File: src/rtl/fetch_queue_if.sv
`default_nettype none
// ============================================================================
// Module      : fetch_queue_if
// Description : Bundle of the fetch queue's memory request/response, redirect
//               and instruction-delivery signals.
// Revision    : 1.0 - initial release
// ============================================================================
interface fetch_queue_if;
    logic        mem_req_valid;
    logic        mem_req_ready;
    logic [31:0] mem_req_addr;
    logic        mem_rsp_valid;
    logic [31:0] mem_rsp_data;
    logic        redirect_valid;
    logic [31:0] redirect_pc;
    logic        inst_valid;
    logic        inst_ready;
    logic [31:0] inst;
    logic [31:0] inst_pc;

    // Fetch queue side.
    modport master (
        output mem_req_valid, mem_req_addr, inst_valid, inst, inst_pc,
        input  mem_req_ready, mem_rsp_valid, mem_rsp_data,
               redirect_valid, redirect_pc, inst_ready
    );

    // Memory / CPU side.
    modport slave (
        input  mem_req_valid, mem_req_addr, inst_valid, inst, inst_pc,
        output mem_req_ready, mem_rsp_valid, mem_rsp_data,
               redirect_valid, redirect_pc, inst_ready
    );
endinterface
`default_nettype wire

File: src/rtl/fetch_queue.sv
`default_nettype none
// ============================================================================
// Module      : fetch_queue
// Description : Instruction prefetch queue. Issues sequential word fetches,
//               buffers in-order responses with their addresses, and flushes
//               and re-steers on a CPU redirect, discarding stale responses.
// Revision    : 1.0 - initial release
// ============================================================================
module fetch_queue #(
    parameter int          FIFO_DEPTH = 4,
    parameter logic [31:0] RESET_PC   = 32'h0000_0000
) (
    input  logic          clk,
    input  logic          reset_b,
    fetch_queue_if.master bus
);
    localparam int c_ptr_w = (FIFO_DEPTH > 1) ? $clog2(FIFO_DEPTH) : 1;
    localparam int c_cnt_w = c_ptr_w + 1;
    localparam int c_sum_w = c_cnt_w + 2;
    localparam logic [c_cnt_w-1:0] c_depth_cnt = c_cnt_w'(FIFO_DEPTH);
    localparam logic [c_sum_w-1:0] c_depth_sum = c_sum_w'(FIFO_DEPTH);
    localparam logic [31:0]        c_start_pc  = {RESET_PC[31:2], 2'b00};

    logic [31:0]        r_fetch_pc;    // address of the next request
    logic [31:0]        r_rsp_pc;      // address of the next kept response
    logic [c_cnt_w-1:0] r_outstanding; // requests issued, response not yet seen
    logic [c_cnt_w-1:0] r_drop_cnt;    // outstanding responses to discard
    logic [c_cnt_w-1:0] r_count;       // FIFO occupancy
    logic [c_ptr_w-1:0] r_wr_ptr;
    logic [c_ptr_w-1:0] r_rd_ptr;
    logic [31:0]        r_inst_mem [FIFO_DEPTH];
    logic [31:0]        r_pc_mem   [FIFO_DEPTH];

    logic [31:0]        w_redirect_pc;
    logic [c_sum_w-1:0] w_credit_sum;
    logic               w_req_valid;
    logic               w_req_hs;
    logic               w_inst_valid;
    logic               w_pop;
    logic               w_push;
    logic               w_drop;

    assign w_redirect_pc = bus.redirect_pc & 32'hFFFF_FFFC;

    // Conservative credit: dropped responses are still counted against space.
    assign w_credit_sum = {2'b00, r_outstanding} + {2'b00, r_count} + {2'b00, r_drop_cnt};
    assign w_req_valid  = reset_b && !bus.redirect_valid && (w_credit_sum < c_depth_sum);
    assign w_req_hs     = w_req_valid && bus.mem_req_ready;

    assign w_inst_valid = (r_count != '0);
    assign w_pop        = w_inst_valid && bus.inst_ready && !bus.redirect_valid;
    assign w_push       = bus.mem_rsp_valid && !bus.redirect_valid && (r_drop_cnt == '0);
    assign w_drop       = bus.mem_rsp_valid && !bus.redirect_valid && (r_drop_cnt != '0);

    assign bus.mem_req_valid = w_req_valid;
    assign bus.mem_req_addr  = r_fetch_pc;
    assign bus.inst_valid    = w_inst_valid;
    assign bus.inst          = r_inst_mem[r_rd_ptr];
    assign bus.inst_pc       = r_pc_mem[r_rd_ptr];

    // Fetch and response address tracking; both re-steer on a redirect.
    always_ff @(posedge clk or negedge reset_b) begin
        if (!reset_b) begin
            r_fetch_pc <= c_start_pc;
            r_rsp_pc   <= c_start_pc;
        end else if (bus.redirect_valid) begin
            r_fetch_pc <= w_redirect_pc;
            r_rsp_pc   <= w_redirect_pc;
        end else begin
            if (w_req_hs) r_fetch_pc <= r_fetch_pc + 32'd4;
            if (w_push)   r_rsp_pc   <= r_rsp_pc + 32'd4;
        end
    end

    // In-flight request count and the number of those to be discarded.
    always_ff @(posedge clk or negedge reset_b) begin
        if (!reset_b) begin
            r_outstanding <= '0;
            r_drop_cnt    <= '0;
        end else begin
            case ({w_req_hs, bus.mem_rsp_valid})
                2'b10:   r_outstanding <= r_outstanding + c_cnt_w'(1);
                2'b01:   r_outstanding <= r_outstanding - c_cnt_w'(1);
                default: r_outstanding <= r_outstanding;
            endcase
            if (bus.redirect_valid)
                r_drop_cnt <= bus.mem_rsp_valid ? (r_outstanding - c_cnt_w'(1)) : r_outstanding;
            else if (w_drop)
                r_drop_cnt <= r_drop_cnt - c_cnt_w'(1);
        end
    end

    // FIFO pointers and occupancy; a redirect empties the queue.
    always_ff @(posedge clk or negedge reset_b) begin
        if (!reset_b) begin
            r_wr_ptr <= '0;
            r_rd_ptr <= '0;
            r_count  <= '0;
        end else if (bus.redirect_valid) begin
            r_wr_ptr <= '0;
            r_rd_ptr <= '0;
            r_count  <= '0;
        end else begin
            if (w_push) r_wr_ptr <= r_wr_ptr + c_ptr_w'(1);
            if (w_pop)  r_rd_ptr <= r_rd_ptr + c_ptr_w'(1);
            case ({w_push, w_pop})
                2'b10:   r_count <= r_count + c_cnt_w'(1);
                2'b01:   r_count <= r_count - c_cnt_w'(1);
                default: r_count <= r_count;
            endcase
        end
    end

    // FIFO storage; cleared on reset so the head reads zero while held.
    always_ff @(posedge clk or negedge reset_b) begin
        if (!reset_b) begin
            for (int i = 0; i < FIFO_DEPTH; i++) begin
                r_inst_mem[i] <= '0;
                r_pc_mem[i]   <= '0;
            end
        end else if (w_push) begin
            r_inst_mem[r_wr_ptr] <= bus.mem_rsp_data;
            r_pc_mem[r_wr_ptr]   <= r_rsp_pc;
        end
    end

    // Protocol checks: the credit rule must keep these from ever firing.
    a_no_overflow: assert property (@(posedge clk) disable iff (!reset_b)
        !(w_push && !w_pop && (r_count == c_depth_cnt)));
    a_rsp_has_req: assert property (@(posedge clk) disable iff (!reset_b)
        !(bus.mem_rsp_valid && (r_outstanding == '0)));
    a_outstanding_bound: assert property (@(posedge clk) disable iff (!reset_b)
        (r_outstanding <= c_depth_cnt));

endmodule
`default_nettype wire

File: src/flat_wrapper.sv
// flat-port wrapper written by rule: the top's interface ports become plain ports
module fetch_queue_flat 
#(
    parameter int          FIFO_DEPTH = 4,
    parameter logic [31:0] RESET_PC   = 32'h0000_0000
)
  (clk, reset_b, bus_mem_req_valid, bus_mem_req_addr, bus_inst_valid, bus_inst, bus_inst_pc, bus_mem_req_ready, bus_mem_rsp_valid, bus_mem_rsp_data, bus_redirect_valid, bus_redirect_pc, bus_inst_ready);
  fetch_queue_if bus_i ();
  input  logic clk;
  input  logic reset_b;
  output wire logic [$bits(bus_i.mem_req_valid)-1:0] bus_mem_req_valid;
  output wire logic [$bits(bus_i.mem_req_addr)-1:0] bus_mem_req_addr;
  output wire logic [$bits(bus_i.inst_valid)-1:0] bus_inst_valid;
  output wire logic [$bits(bus_i.inst)-1:0] bus_inst;
  output wire logic [$bits(bus_i.inst_pc)-1:0] bus_inst_pc;
  input wire logic [$bits(bus_i.mem_req_ready)-1:0] bus_mem_req_ready;
  input wire logic [$bits(bus_i.mem_rsp_valid)-1:0] bus_mem_rsp_valid;
  input wire logic [$bits(bus_i.mem_rsp_data)-1:0] bus_mem_rsp_data;
  input wire logic [$bits(bus_i.redirect_valid)-1:0] bus_redirect_valid;
  input wire logic [$bits(bus_i.redirect_pc)-1:0] bus_redirect_pc;
  input wire logic [$bits(bus_i.inst_ready)-1:0] bus_inst_ready;
  assign bus_mem_req_valid = bus_i.mem_req_valid;
  assign bus_mem_req_addr = bus_i.mem_req_addr;
  assign bus_inst_valid = bus_i.inst_valid;
  assign bus_inst = bus_i.inst;
  assign bus_inst_pc = bus_i.inst_pc;
  assign bus_i.mem_req_ready = bus_mem_req_ready;
  assign bus_i.mem_rsp_valid = bus_mem_rsp_valid;
  assign bus_i.mem_rsp_data = bus_mem_rsp_data;
  assign bus_i.redirect_valid = bus_redirect_valid;
  assign bus_i.redirect_pc = bus_redirect_pc;
  assign bus_i.inst_ready = bus_inst_ready;
  fetch_queue #(.FIFO_DEPTH(FIFO_DEPTH), .RESET_PC(RESET_PC)) u_core (.clk(clk), .reset_b(reset_b), .bus(bus_i));
endmodule
File: config.mk
export PLATFORM = ihp-sg13g2
export DESIGN_NAME = fetch_queue_flat
export DESIGN_NICKNAME = d
export VERILOG_FILES = /design/src/rtl/fetch_queue_if.sv /design/src/rtl/fetch_queue.sv /design/src/flat_wrapper.sv
export SDC_FILE = /design/constraint.sdc
export NUM_CORES = 1
export LEC_CHECK = 0
export BUFFER_PORTS_ARGS = -buffer_cell sg13g2_buf_2
export CELL_PAD_IN_SITES_DETAIL_PLACEMENT = 1
export CELL_PAD_IN_SITES_GLOBAL_PLACEMENT = 1
export CORE_AREA = 35 35 303 306
export CTS_CLUSTER_SIZE = 4
export DETAILED_ROUTE_END_ITERATION = 16
export DIE_AREA = 0 0 338 341
export PLACE_DENSITY_LB_ADDON = 0.1
export SETUP_SLACK_MARGIN = 0.02
export SLEW_MARGIN = 10
export SYNTH_ARGS = -nofsm -noshare
export SYNTH_HDL_FRONTEND = slang
export SYNTH_SLANG_ARGS = --single-unit
File: constraint.sdc
create_clock -name clk -period 3.5 [get_ports clk]
set_input_delay 0.7 -clock clk [delete_from_list [all_inputs] [get_ports clk]]
set_output_delay 0.7 -clock clk [all_outputs]
set_load 0.005 [all_outputs]
==> metrics.md, run 1 <==
| Metric | Value |
|---|---|
| Reg-to-reg startpoint | u_core.bus.mem_req_addr[2] |
| WL final | 60870 µm |
| Cell Area, Synth | 28410 µm² |
| Final setup vio count | 0 |
| Total GRT Usage | under 10% |
| Clk_skew | 7.527 ps |
| PostCTS Resize Cnt | 0 |
| Metal3 wire length | 29200 µm |
| Clock Path Buffers | 3 |
| Initial DRC Count | between 300 and 400 |
| Die Area | around 120000 µm² |
| Final Max Slew Viols | 0 |
| Rows | 70 |
| Synthesized area per cell | 23.54 µm² |
| Netlist cell types | 33 |
| I/O Pins | between 150 and 200 |
| Min Tclk post-route | 2521 ps |
| CP startpoint kind | register |
| Hold Slack | about 280 ps |
| DRC | 0 |
| Final ANT Viol Nets | 0 |
| CP top delay family | buffers and inverters |
| Antenna violations before repair | 0 |
| CP most frequent cell | buf_2 |
| Largest net degree at the start of global routing | 17 |
| Sequential cell area fraction in the yosys report | a little under three fifths |
| Die width | roughly 340 µm |
| Critical path's slowest cell | mux4_1 |
| Unrepaired setup endpoints after global routing | false |
| CTS Buf Count | between 90 and 100 |
| Worst setup slack after layout | 978.6 ps |
| Routability cong. | 0.5212 |
| Via/cell ratio | 6.861 |
| R2r setup slk | 1430 ps |
| Worst path cell trace | buf_2, buf_1, mux4_1, buf_2 |
| Worst skew pair latency | 420 ps |
| Metal4 WL post-DR | 162 µm |
| Fraction of power spent switching nets | 19.03% |
| Critical-path maximum fanout | 8 |
| First-pass detailed-route iteration total | 4 |
| Core ar. | ~71000 µm² |
| Maxcap violations | 0 |
| CTS H-tree depth | 4 |
| Max Fclk | 0.3966 GHz |
| P_leak | 2.438 µW |
| Internal Power | 12020 µW |
| Pre-CTS WS | 990.0 ps |
| Ys Warns | 1 |
| Vias in the first global route | 11880 |
| Worst hold endpoint | u_core.r_pc_mem[19] |
| Hold Startpoint | u_core.r_pc_mem[19] |
| Gr ovfl total | 0 |
| Clock-pin slew on the worst setup and hold paths | approximately 20 ps |
| Slew HR | 69.00% |
| First-pass GRT wire length | just over 90000 µm |
| Area Growth Syn to Fin | 22.21% |
| CTS tree | built |
| Layout Nets | 1582 |
| Switching pwr | 2824 µW |
| Mapped Cells | 1207 |
| Hold Vio Cnt, Final | 0 |
| Clock root cell | buf_8 |
| # clock sinks | 321 |
| Yosys reg bits | 321 |
| Worst r2r dst | u_core.bus.mem_req_addr[29] |
| Clock power frac | 42.1% |
| Max-fanout violation count | 1 |
| Via count | ~10000 |
| CP arrival | 1820 ps |
| Min-delay worst type | register to register |
| PortBufs | between 150 and 200 |
| CP max stage delay | around 360 ps |
| Hold Path Stages | 2 |
| CP Class | register to output pin |
| Buf/Inv on CP | 3 |
| Postcts setup bufs | 0 |
| Logic gate share of total power | 15.0% |
| TAP cells | 0 |
| Setup TNS | 0 ps |
| Highest routed metal layer | Metal5 |
| Share of cells above drive strength 1 | 19.12% |
| Initial Util | 40.09% |
| Sequential Power Share | 42.9% |
| Metal2 Wirelength | approximately 32000 µm |
| HPWL Detailed | 45340 µm |
| VDD IR max | 9.391 mV |
| Final Cycle Share | 72.04% |
| Violated checks | fanout limit |
| Status | finished with violations |
| Power Density | ~430 nW/µm² |
| Drt wl/cell | 39.86 µm |
| R2R cell count | 6 |
| Worst endpoint required time | about 2800 ps |
| Hold_buf cts | 0 |
| Post-layout util | 49.00% |
| Worst Setup End Kind | output pin |
| Worst slew pin tran | just under 800 ps |
| N_diodes | 0 |
| Chip height | 341 µm |
## power groups by stage
stage / clock (µW) / combinational, µW / sequential (µW)
2_1_floorplan: 0 / 1550 / 6230
3_3_place_gp: 0 / 2280 / 6390
3_5_place_dp: 0 / 2290 / 6400
4_1_cts: 6300 / 2310 / 6370
5_1_grt: 6470 / 2450 / 6440
6_report: 6250 / 2230 / 6360
## cells in the final DEF, fill, tap and decap left out, types with 8 or more instances in the layout
cell type  instances
xor2_1            14
mux2_1           238
nand3_1           65
nand4_1           46
and2_1            13
buf_2            170
buf_1            154
dfrbpq_1         321
and4_1             9
mux4_1            62
inv_1             22
nor2b_1           14
nand2b_1           8
xnor2_1           14
nor3_1            20
nor4_1             9
or2_1              9
or3_1             14
buf_16           112
nor2_1            30
nand2_1           62
a21oi_1           17
o21ai_1           57
and3_1            10
## synth_stat cells, drive strengths merged
cell type / n / area, µm²
nand2: 62 / 450.0
mux2: 238 / 4318
a22oi: 6 / 65.09
nor2b: 14 / 127.0
nand2b: 8 / 72.58
xnor2: 14 / 203.2
dfrbpq: 321 / 15730
and2: 13 / 117.9
and3: 10 / 127.0
xor2: 14 / 203.2
inv: 21 / 114.3
o21ai: 57 / 517.1
nand3: 65 / 589.7
or3: 14 / 177.8
or4: 7 / 101.6
tielo: 1 / 7.258
a21o: 2 / 25.40
a221oi: 2 / 29.03
nand4: 46 / 500.8
nor3: 23 / 230.4
buf: 123 / 1502
nor2: 30 / 217.7
mux4: 62 / 2362
and4: 9 / 130.6
nand3b: 6 / 76.20
or2: 9 / 81.65
a21oi: 17 / 154.2
nor4: 13 / 185.1
## state kept, by name, summed over array words and instances, names as in the netlist
| register | flops |
|---|---|
| u_core.r_inst_mem | 128 |
| u_core.r_pc_mem | 120 |
| u_core.bus.mem_req_addr | 30 |
| u_core.r_rsp_pc | 30 |
| u_core.r_count | 3 |
| u_core.r_drop_cnt | 3 |
| u_core.r_outstanding | 3 |
| u_core.r_rd_ptr | 2 |
| u_core.r_wr_ptr | 2 |
## cell type report
type / count / area [µm²]
fill: 4185 / 36150
sequential: 321 / 15730
multi-input combinational: 741 / 11060
clock buffer: 113 / 5104
timing repair buffer: 325 / 2674
inverter: 21 / 114.3
tie: 4 / 29.03
clock inverter: 2 / 12.70
## layer usage
metal / vias to the layer above / track usage, %
Metal3: 55 / 11.90
Metal2: 5075 / 15.92
Metal4: 2 / 0
Metal5: - / 0
Metal1: 5345 / -
## worst max path at each step
stage	start	to	slack, ps	cells after the start
floorplan	bus_redirect_valid	bus_mem_req_valid	1590	5
global placement	reset_b	u_core.r_pc_mem[35]	1010	7
detailed placement	reset_b	u_core.r_pc_mem[109]	990	7
CTS	u_core.r_rd_ptr[0]	bus_inst_pc[15]	890	4
global route	u_core.r_rd_ptr[0]	bus_inst_pc[15]	810	4
finish	u_core.r_rd_ptr[0]	bus_inst_pc[15]	980	4
## through the flow
| step | cell area [µm²] | total power, µW | std cells |
|---|---|---|---|
| final | 34720 | 14840 | 1527 |
| after global routing | 34720 | 15360 | 1527 |
| after CTS | 34720 | 14980 | 1527 |
| after detailed placement | 29610 | 8690 | 1412 |
| after global placement | 29610 | 8662 | 1412 |
| after floorplan | 28440 | 7779 | 1210 |
## cell families after synthesis
family | Yosys count | synth area share, %
AOI/OAI and AO/OA | 84 | 2.783
xor gates and xnor gates | 28 | 1.430
buffers and inverters | 144 | 5.690
DFF | 321 | 55.35
muxes | 300 | 23.51
other | 1 | 0.02554
and+or+nand+nor | 329 | 11.21
## tightest hold or removal path, cell delays in order, from the launching register on
cell and delay (ps):
dfrbpq_1 170, nand2_1 40, o21ai_1 40
No activity file was read; power rests on OpenSTA's default activity.
==> run 2: changes to the inputs <==
ABC_AREA = 1   (was unset)
CORE_AREA = 35 35 299 302   (was 35 35 303 306)
DIE_AREA = 0 0 334 337   (was 0 0 338 341)
clock period = 2.25 ns   (was 3.5 ns; I/O delays follow)
==> run 2 against run 1 <==
The flow still finishes with violations (fanout limit). Area after synthesis shrank 3.3%. Clock skew shrank 2.5 ps. Critical path depth grew 16.
==> metrics.md, run 2 <==
| Metric | Value |
|---|---|
| Routability cong. | 0.5174 (-0.73%) |
| Min Tclk post-route | 2212 ps |
| Final ANT Viol Nets | 0 (unchanged) |
| Final Cycle Share | 98.29% |
| Critical path's slowest cell | dfrbpq_2 |
| Status | finished with violations |
| Clock power frac | 43.5% (+1.4 points) |
| Logic gate share of total power | 13.7% (-1.3 points) |
| Most common cell after layout, fill and taps aside | nand2_1 |
| Worst path cell trace | nand2_2, nor2_2, nand2_2, nor2b_2, nand2_2, nor2b_2, nand3_1, nor2b_2, nand2_2, nor2b_2, nand3_1, nor3_2, nand4_1, nor3_2, nand3b_1, nor3_2, nand2_1, nand2b_1, nand3_1, nand2_1 |
| Post-layout util | 52.11% (+3.1 points) |
| Unrepaired setup endpoints after global routing | true |
| Clock-pin slew on the worst setup and hold paths | 20 ps (about the same) |
| Via/cell ratio | 6.140 (-11%) |
| Largest Register | u_core.r_inst_mem |
| TAP cells | 0 (unchanged) |
| Vias in the first global route | 14910 (+26%) |
| CTS tree | built |
| WL final | 67730 µm (+11%) |
| Clk_skew | 5.037 ps (-2.490 ps) |
| Clock Path Buffers | 3 (unchanged) |
| CTS H-tree depth | 4 (unchanged) |
| Initial Util | 39.97% (-0.12 points) |
| Fraction of power spent switching nets | 21.24% (+2.2 points) |
| Die Area | 112600 µm² (-2.3%) |
| CP Class | register to register |
| Critical-path maximum fanout | 3 (-5) |
| Layout Nets | 2251 (+42%) |
| # clock sinks | 321 (unchanged) |
| VDD IR max | 21.21 mV (+130%) |
| Max-fanout violation count | 1 (unchanged) |
| HPWL Detailed | 50880 µm (+12%) |
| Ys Warns | 1 (unchanged) |
| Final Max Slew Viols | 0 (unchanged) |
| Max FFs per register | 128 (unchanged) |
| Internal Power | 17710 µW (+47%) |
| Yosys top cell area share | 57.25% (+1.9 points) |
| Largest regs | u_core.r_inst_mem: 128 flops, u_core.r_pc_mem: 120 flops |
| First-pass detailed-route iteration total | 4 (unchanged) |
| Violated checks | fanout limit |
| Switching pwr | 4778 µW (+69%) |
| Hold Vio Cnt, Final | 0 (unchanged) |
| Min-delay worst type | primary input to register |
| CP max stage delay | 180 ps (-180 ps) |
| I/O Pins | 168 (unchanged) |
| Mapped Cells | 1737 (+44%) |
| P_leak | 2.129 µW (-13%) |
| DRC | 0 (unchanged) |
| Core ar. | 68730 µm² (-3.0%) |
| Commonest register cell after synthesis | dfrbpq_1 |
| First-pass GRT wire length | 104000 µm (+14%) |
| Final setup vio count | 0 (unchanged) |
| PortBufs | 161 (unchanged) |
| Maxcap violations | 0 (unchanged) |
| Synthesized area per cell | 15.82 µm² (-33%) |
| Initial DRC Count | 566 (+44%) |
| CP startpoint kind | register |
| CTS Buf Count | 98 (unchanged) |
| Gr ovfl total | 0 (unchanged) |
| Antenna violations before repair | 0 (unchanged) |
| Hold Slack | 240.2 ps (-40.78 ps) |
| Leading cell types by count after synthesis | 459 x nand2_1, 321 x dfrbpq_1, 296 x o21ai_1, 163 x a21oi_1, 125 x buf_1 |
| Chip height | 337 µm (-1.2%) |
| Most area-hungry cell type in the Yosys netlist | dfrbpq_1 |
| Hold_buf cts | 0 (unchanged) |
| Sequential Power Share | 42.8% (about the same) |
| Fillers | 4536 (+8.4%) |
| Clock root cell | buf_8 |
| Worst skew pair latency | 410 ps (about the same) |
| Drt wl/cell | 30.73 µm (-23%) |
| Cell Area, Synth | 27470 µm² (-3.3%) |
| CP arrival | 2500 ps (+680 ps) |
| Area Growth Syn to Fin | 30.37% |
| Yosys reg bits | 321 (unchanged) |
| Sequential cell area fraction in the yosys report | 57.25% (+1.9 points) |
| Worst slew pin tran | 290.3 ps (-487.0 ps) |
| Max Fclk | 0.4522 GHz |
| N_diodes | 0 (unchanged) |
| Top cells by area, synth | dfrbpq_1 57%, nand2_1 12%, o21ai_1 9.8%, a21oi_1 5.4%, a22oi_1 4.4% |
| Netlist cell types | 28 (-15%) |
| Register Area | 15730 µm² (about the same) |
| Most frequent cells in the layout | 452 x nand2_1, 317 x dfrbpq_1, 296 x o21ai_1 |
| Die width | 334 µm (-1.2%) |
| Rows | 69 (-1.4%) |
| Power Density | 628.0 nW/µm² (+47%) |
| Worst Setup End Kind | register |
| Via count | 13530 (+29%) |
| Slew HR | 88.42% (+19 points) |
| Share of cells above drive strength 1 | 16.33% (-2.8 points) |
| Largest net degree at the start of global routing | 17 (unchanged) |
| Total GRT Usage | 7.740% (+0.87 points) |
| Worst endpoint required time | 2540 ps (-260 ps) |
| Multi-input gate area | 10260 µm² (-7.2%) |
| Most frequent cell after synthesis | nand2_1 |
run 2: path summary, 6_finish.rpt:
check | depth (start not counted) | endpoint | slack [ps] | startpoint
worst max register to register | 20 | u_core.bus.mem_req_addr[30] | 40 | u_core.bus.mem_req_addr[3]
worst min-delay path | 3 | u_core.r_rsp_pc[4] | 240 | bus_redirect_pc[4]
worst max-delay path | 20 | u_core.bus.mem_req_addr[30] | 40 | u_core.bus.mem_req_addr[3]
worst min register to register | 2 | u_core.r_pc_mem[56] | 290 | u_core.r_pc_mem[56]
max in group asynchronous | 6 | u_core.r_inst_mem[80] | 830 | reset_b
min in group asynchronous | 2 | u_core.r_pc_mem[41] | 420 | reset_b
run 2: kinds of logic (layout without fill, tap and decap cells):
family / count (synthesis) / after routing / share of synthesized area, %
AO/OA/AOI/OAI: 572 / 572 / 19.64
XOR/XNOR: 24 / 24 / 1.268
buffers and inverters: 239 / 703 / 5.608
flip-flops: 321 / 321 / 57.25
other: 1 / 4 / 0.02642
AND/OR/NAND/NOR: 580 / 580 / 16.20
run 2: repair_timing:
item | in CTS | in global routing
setup buffers | 21 | 11
endpoints found under the setup margin | 9 | 47
gates resized for setup | 4 | 10
pin swaps | 15 | 18
run 2: metal layers:
metal   routed length (µm)  global-route usage (%)  vias to the layer above
Metal2               35630                   18.38                     6400
Metal3               31530                   13.07                       82
Metal1                   -                       -                     7049
Metal4                 569                 0.01498                        2
Metal5                  11                       0                        -
run 2: worst max-delay path: cells and delay by family (launching register included):
kind             cells  cell delay, ps
AND/OR/NAND/NOR     20            1890
flip-flops           1             180
run 2: cell type report:
class,count,share of cell area (%)
flip-flops and latches,321,43.93
multi-input cells,1176,28.66
clock buffers,121,14.41
repair buffers,467,11.16
inverters,113,1.733
tie cells,4,0.08105
clock inverters,2,0.03546
run 2: per-stage QoR:
| step | cell area [µm²] | total power [µW] | std cells | TNS, ps | setup slack (ps) |
|---|---|---|---|---|---|
| 2_1_floorplan | 27520 | 11150 | 1740 | 0 | 31.76 |
| 3_3_place_gp | 30380 | 12760 | 2053 | -21.27 | -15.65 |
| 3_5_place_dp | 30380 | 12840 | 2054 | -206.2 | -63.42 |
| 4_1_cts | 35740 | 22670 | 2198 | 0 | 2.986 |
| 5_1_grt | 35820 | 23380 | 2204 | -695.1 | -140.3 |
| 6_report | 35820 | 22490 | 2204 | 0 | 38.40 |
run 2: power by group through the flow:
stage | clock (µW) | combinational [µW] | sequential [µW]
after floorplan | 0 | 1600 | 9540
after global placement | 0 | 3110 | 9650
after detailed placement | 0 | 3170 | 9670
after CTS | 9840 | 3210 | 9630
after global routing | 10100 | 3570 | 9710
final | 9780 | 3090 | 9630
==> run 3: changes to the inputs <==
clock period = 1.85 ns   (was 2.25 ns; I/O delays follow)
==> run 3 against run 2 <==
The flow finishes with violations (fanout limit, setup timing). Sequential share of layout area is 0.96 points lower. Routed wire length up 4.1%. Worst hold slack worse by 89 ps. First-iteration DRC count decreased by 18%. Final area up 2.3%. Global-route usage up 0.32 points. Via count up 3.1%. Highest routed layer unchanged.
==> metrics.md, run 3 (same netlist as run 2, synthesis figures left out) <==
| Metric | Value |
|---|---|
| Largest net degree at the start of global routing | 17 (unchanged) |
| CP arrival | 2480 ps (-20 ps) |
| Slew HR | 89.84% (+1.4 points) |
| Hold Startpoint | bus_redirect_valid |
| Layout Nets | 2312 (+2.7%) |
| WL final | 70520 µm (+4.1%) |
| Reg-to-reg startpoint | u_core.r_rsp_pc[3] |
| HPWL Detailed | 51930 µm (+2.1%) |
| VDD IR max | 48.20 mV (+130%) |
| Initial Util | 39.97% (unchanged) |
| CP startpoint kind | register |
| Drt wl/cell | 31.14 µm (+1.3%) |
| Share of cells above drive strength 1 | 19.12% (+2.8 points) |
| Worst Setup End Kind | register |
| DRC | 0 (unchanged) |
| Min Tclk post-route | 2206 ps (-5.321 ps) |
| Largest Register | u_core.r_inst_mem |
| Hold Slack | 151.4 ps (-88.83 ps) |
| Final Cycle Share | 119.3% (+21 points) |
| Power Density | 754.0 nW/µm² (+20%) |
| Hold_buf cts | 0 (unchanged) |
| Multi-input gate area | 10320 µm² (+0.58%) |
| Worst hold endpoint | u_core.r_rd_ptr[0] |
| PortBufs | 161 (unchanged) |
| Worst setup slack after layout | -356.3 ps (-394.7 ps) |
| N_diodes | 0 (unchanged) |
| Die width | 334 µm (unchanged) |
| Status | finished with violations |
| Total GRT Usage | 8.064% (+0.32 points) |
| Rows | 69 (unchanged) |
| Pre-CTS WS | -351.1 ps (-287.7 ps) |
| Clk_skew | 6.362 ps (+1.325 ps) |
| Worst skew pair latency | 410 ps (about the same) |
| Final Max Slew Viols | 0 (unchanged) |
| Chip height | 337 µm (unchanged) |
| Worst r2r dst | u_core.r_rsp_pc[29] |
| Routability cong. | 0.5170 (about the same) |
| Clock Path Buffers | 3 (unchanged) |
| Area Growth Syn to Fin | 33.33% |
| CTS Buf Count | 98 (unchanged) |
| TAP cells | 0 (unchanged) |
| Clock-pin slew on the worst setup and hold paths | 20 ps (about the same) |
| Fillers | 4515 (-0.46%) |
| Vias in the first global route | 15330 (+2.8%) |
| Final ANT Viol Nets | 0 (unchanged) |
| Min-delay worst type | primary input to register |
| Final setup vio count | 24 (+24) |
| Worst slew pin tran | 254.7 ps (-35.53 ps) |
| Max FFs per register | 128 (unchanged) |
| # clock sinks | 321 (unchanged) |
| Die Area | 112600 µm² (unchanged) |
| Critical-path maximum fanout | 3 (unchanged) |
| Via count | 13950 (+3.1%) |
| R2r setup slk | -360 ps (-390 ps) |
| Via/cell ratio | 6.160 (+0.33%) |
| Gr ovfl total | 0 (unchanged) |
| Clock root cell | buf_8 |
| Unrepaired setup endpoints after global routing | true |
| Hold Path Stages | 2 (-1) |
| Placement-stage cell area | 30630 µm² (+0.82%) |
| I/O Pins | 168 (unchanged) |
| Max-fanout violation count | 1 (unchanged) |
| Antenna violations before repair | 0 (unchanged) |
| Worst endpoint required time | 2130 ps (-410 ps) |
| Most common cell after layout, fill and taps aside | nand2_1 |
| Most frequent cells in the layout | 445 x nand2_1, 314 x dfrbpq_1, 296 x o21ai_1 |
| Final instance area | 36630 µm² (+2.3%) |
| Max Fclk | 0.4533 GHz (+0.24%) |
| Register Area | 15740 µm² (about the same) |
| Maxcap violations | 0 (unchanged) |
| Core ar. | 68730 µm² (unchanged) |
| R2R cell count | 17 (-15%) |
| Hold Vio Cnt, Final | 0 (unchanged) |
| P_leak | 2.072 µW (-2.6%) |
| Violated checks | fanout limit, setup timing |
| CTS tree | built |
| Initial DRC Count | 465 (-18%) |
| First-pass detailed-route iteration total | 5 (+1) |
| CP Class | register to register |
| CTS H-tree depth | 4 (unchanged) |
| Largest regs | u_core.r_inst_mem: 128 flops, u_core.r_pc_mem: 120 flops |
| First-pass GRT wire length | 108500 µm (+4.3%) |
[run 3: cell count changes in the layout (fill, tap and decap cells not counted), moves of 7 or more]
cell / before / now
buf_4: 16 / 46
nand2_1: 452 / 445
buf_1: 261 / 272
nand2_2: 8 / 15
buf_2: 189 / 207
[run 3: routing by layer]
| metal | vias to the layer above | share of wire, % | wire length, µm | GRT usage (%) |
|---|---|---|---|---|
| Metal5 | - | 0.037 | 26 | 0 |
| Metal4 | 2 | 1.4 | 979 | 0 |
| Metal3 | 179 | 45 | 32070 | 13.23 |
| Metal2 | 6608 | 53 | 37440 | 19.66 |
| Metal1 | 7164 | - | - | - |
[run 3: cell type report]
type,instances,area share (%)
multi-input cells,1176,28.19
inverters,113,1.749
repair buffers,528,12.89
clock inverters,2,0.03468
tie cells,4,0.07926
clock buffers,121,14.09
flip-flops and latches,321,42.97
[run 3: worst max-delay path by stage]
| stage | slack [ps] | cells after the start | startpoint | endpoint |
|---|---|---|---|---|
| 5_1_grt | -510 | 17 | u_core.r_rsp_pc[3] | u_core.r_rsp_pc[29] |
| 6_report | -360 | 17 | u_core.r_rsp_pc[3] | u_core.r_rsp_pc[29] |
| 3_3_place_gp | -310 | 20 | u_core.bus.mem_req_addr[2] | u_core.bus.mem_req_addr[30] |
| 2_1_floorplan | -370 | 21 | u_core.bus.mem_req_addr[2] | u_core.bus.mem_req_addr[30] |
| 4_1_cts | -260 | 20 | u_core.bus.mem_req_addr[2] | u_core.bus.mem_req_addr[30] |
| 3_5_place_dp | -350 | 20 | u_core.bus.mem_req_addr[2] | u_core.bus.mem_req_addr[30] |
[run 3: worst max-delay path, stage by stage (launching register included)]
cell and delay, ps:
dfrbpq_2 180, nand2_2 60, nor3_2 100, nand4_1 180, nor3_2 120, nand4_1 110
buf_4 110, nor3_2 90, nand4_1 200, nor3_2 160, nand4_1 160, buf_4 130
nor3_2 110, buf_2 110, nand2_2 60, nand2_2 40, nand3_1 80, a22oi_1 80
[run 3: power by group]
group          internal (µW)  switching [µW]  total (µW)
combinational           1650            2330        3980
clock                   8830            3080       11900
sequential             11200             513       11700
[run 3: per-stage QoR]
step | cells | total power [µW] | util (%) | setup TNS, ps
after global routing | 2265 | 28690 | 53.29 | -9701
final | 2265 | 27620 | 53.29 | -5394
after floorplan | 1740 | 13560 | - | -3515
after detailed placement | 2091 | 15640 | 44.57 | -4385
after CTS | 2284 | 27710 | 53.10 | -4529
after global placement | 2091 | 15530 | 44.57 | -3073
[run 3: repair_timing]
item | in CTS | in global routing
pin swaps | 15 | 25
setup buffers | 83 | 19
endpoints found under the setup margin | 79 | 93
resized for setup | 58 | 67
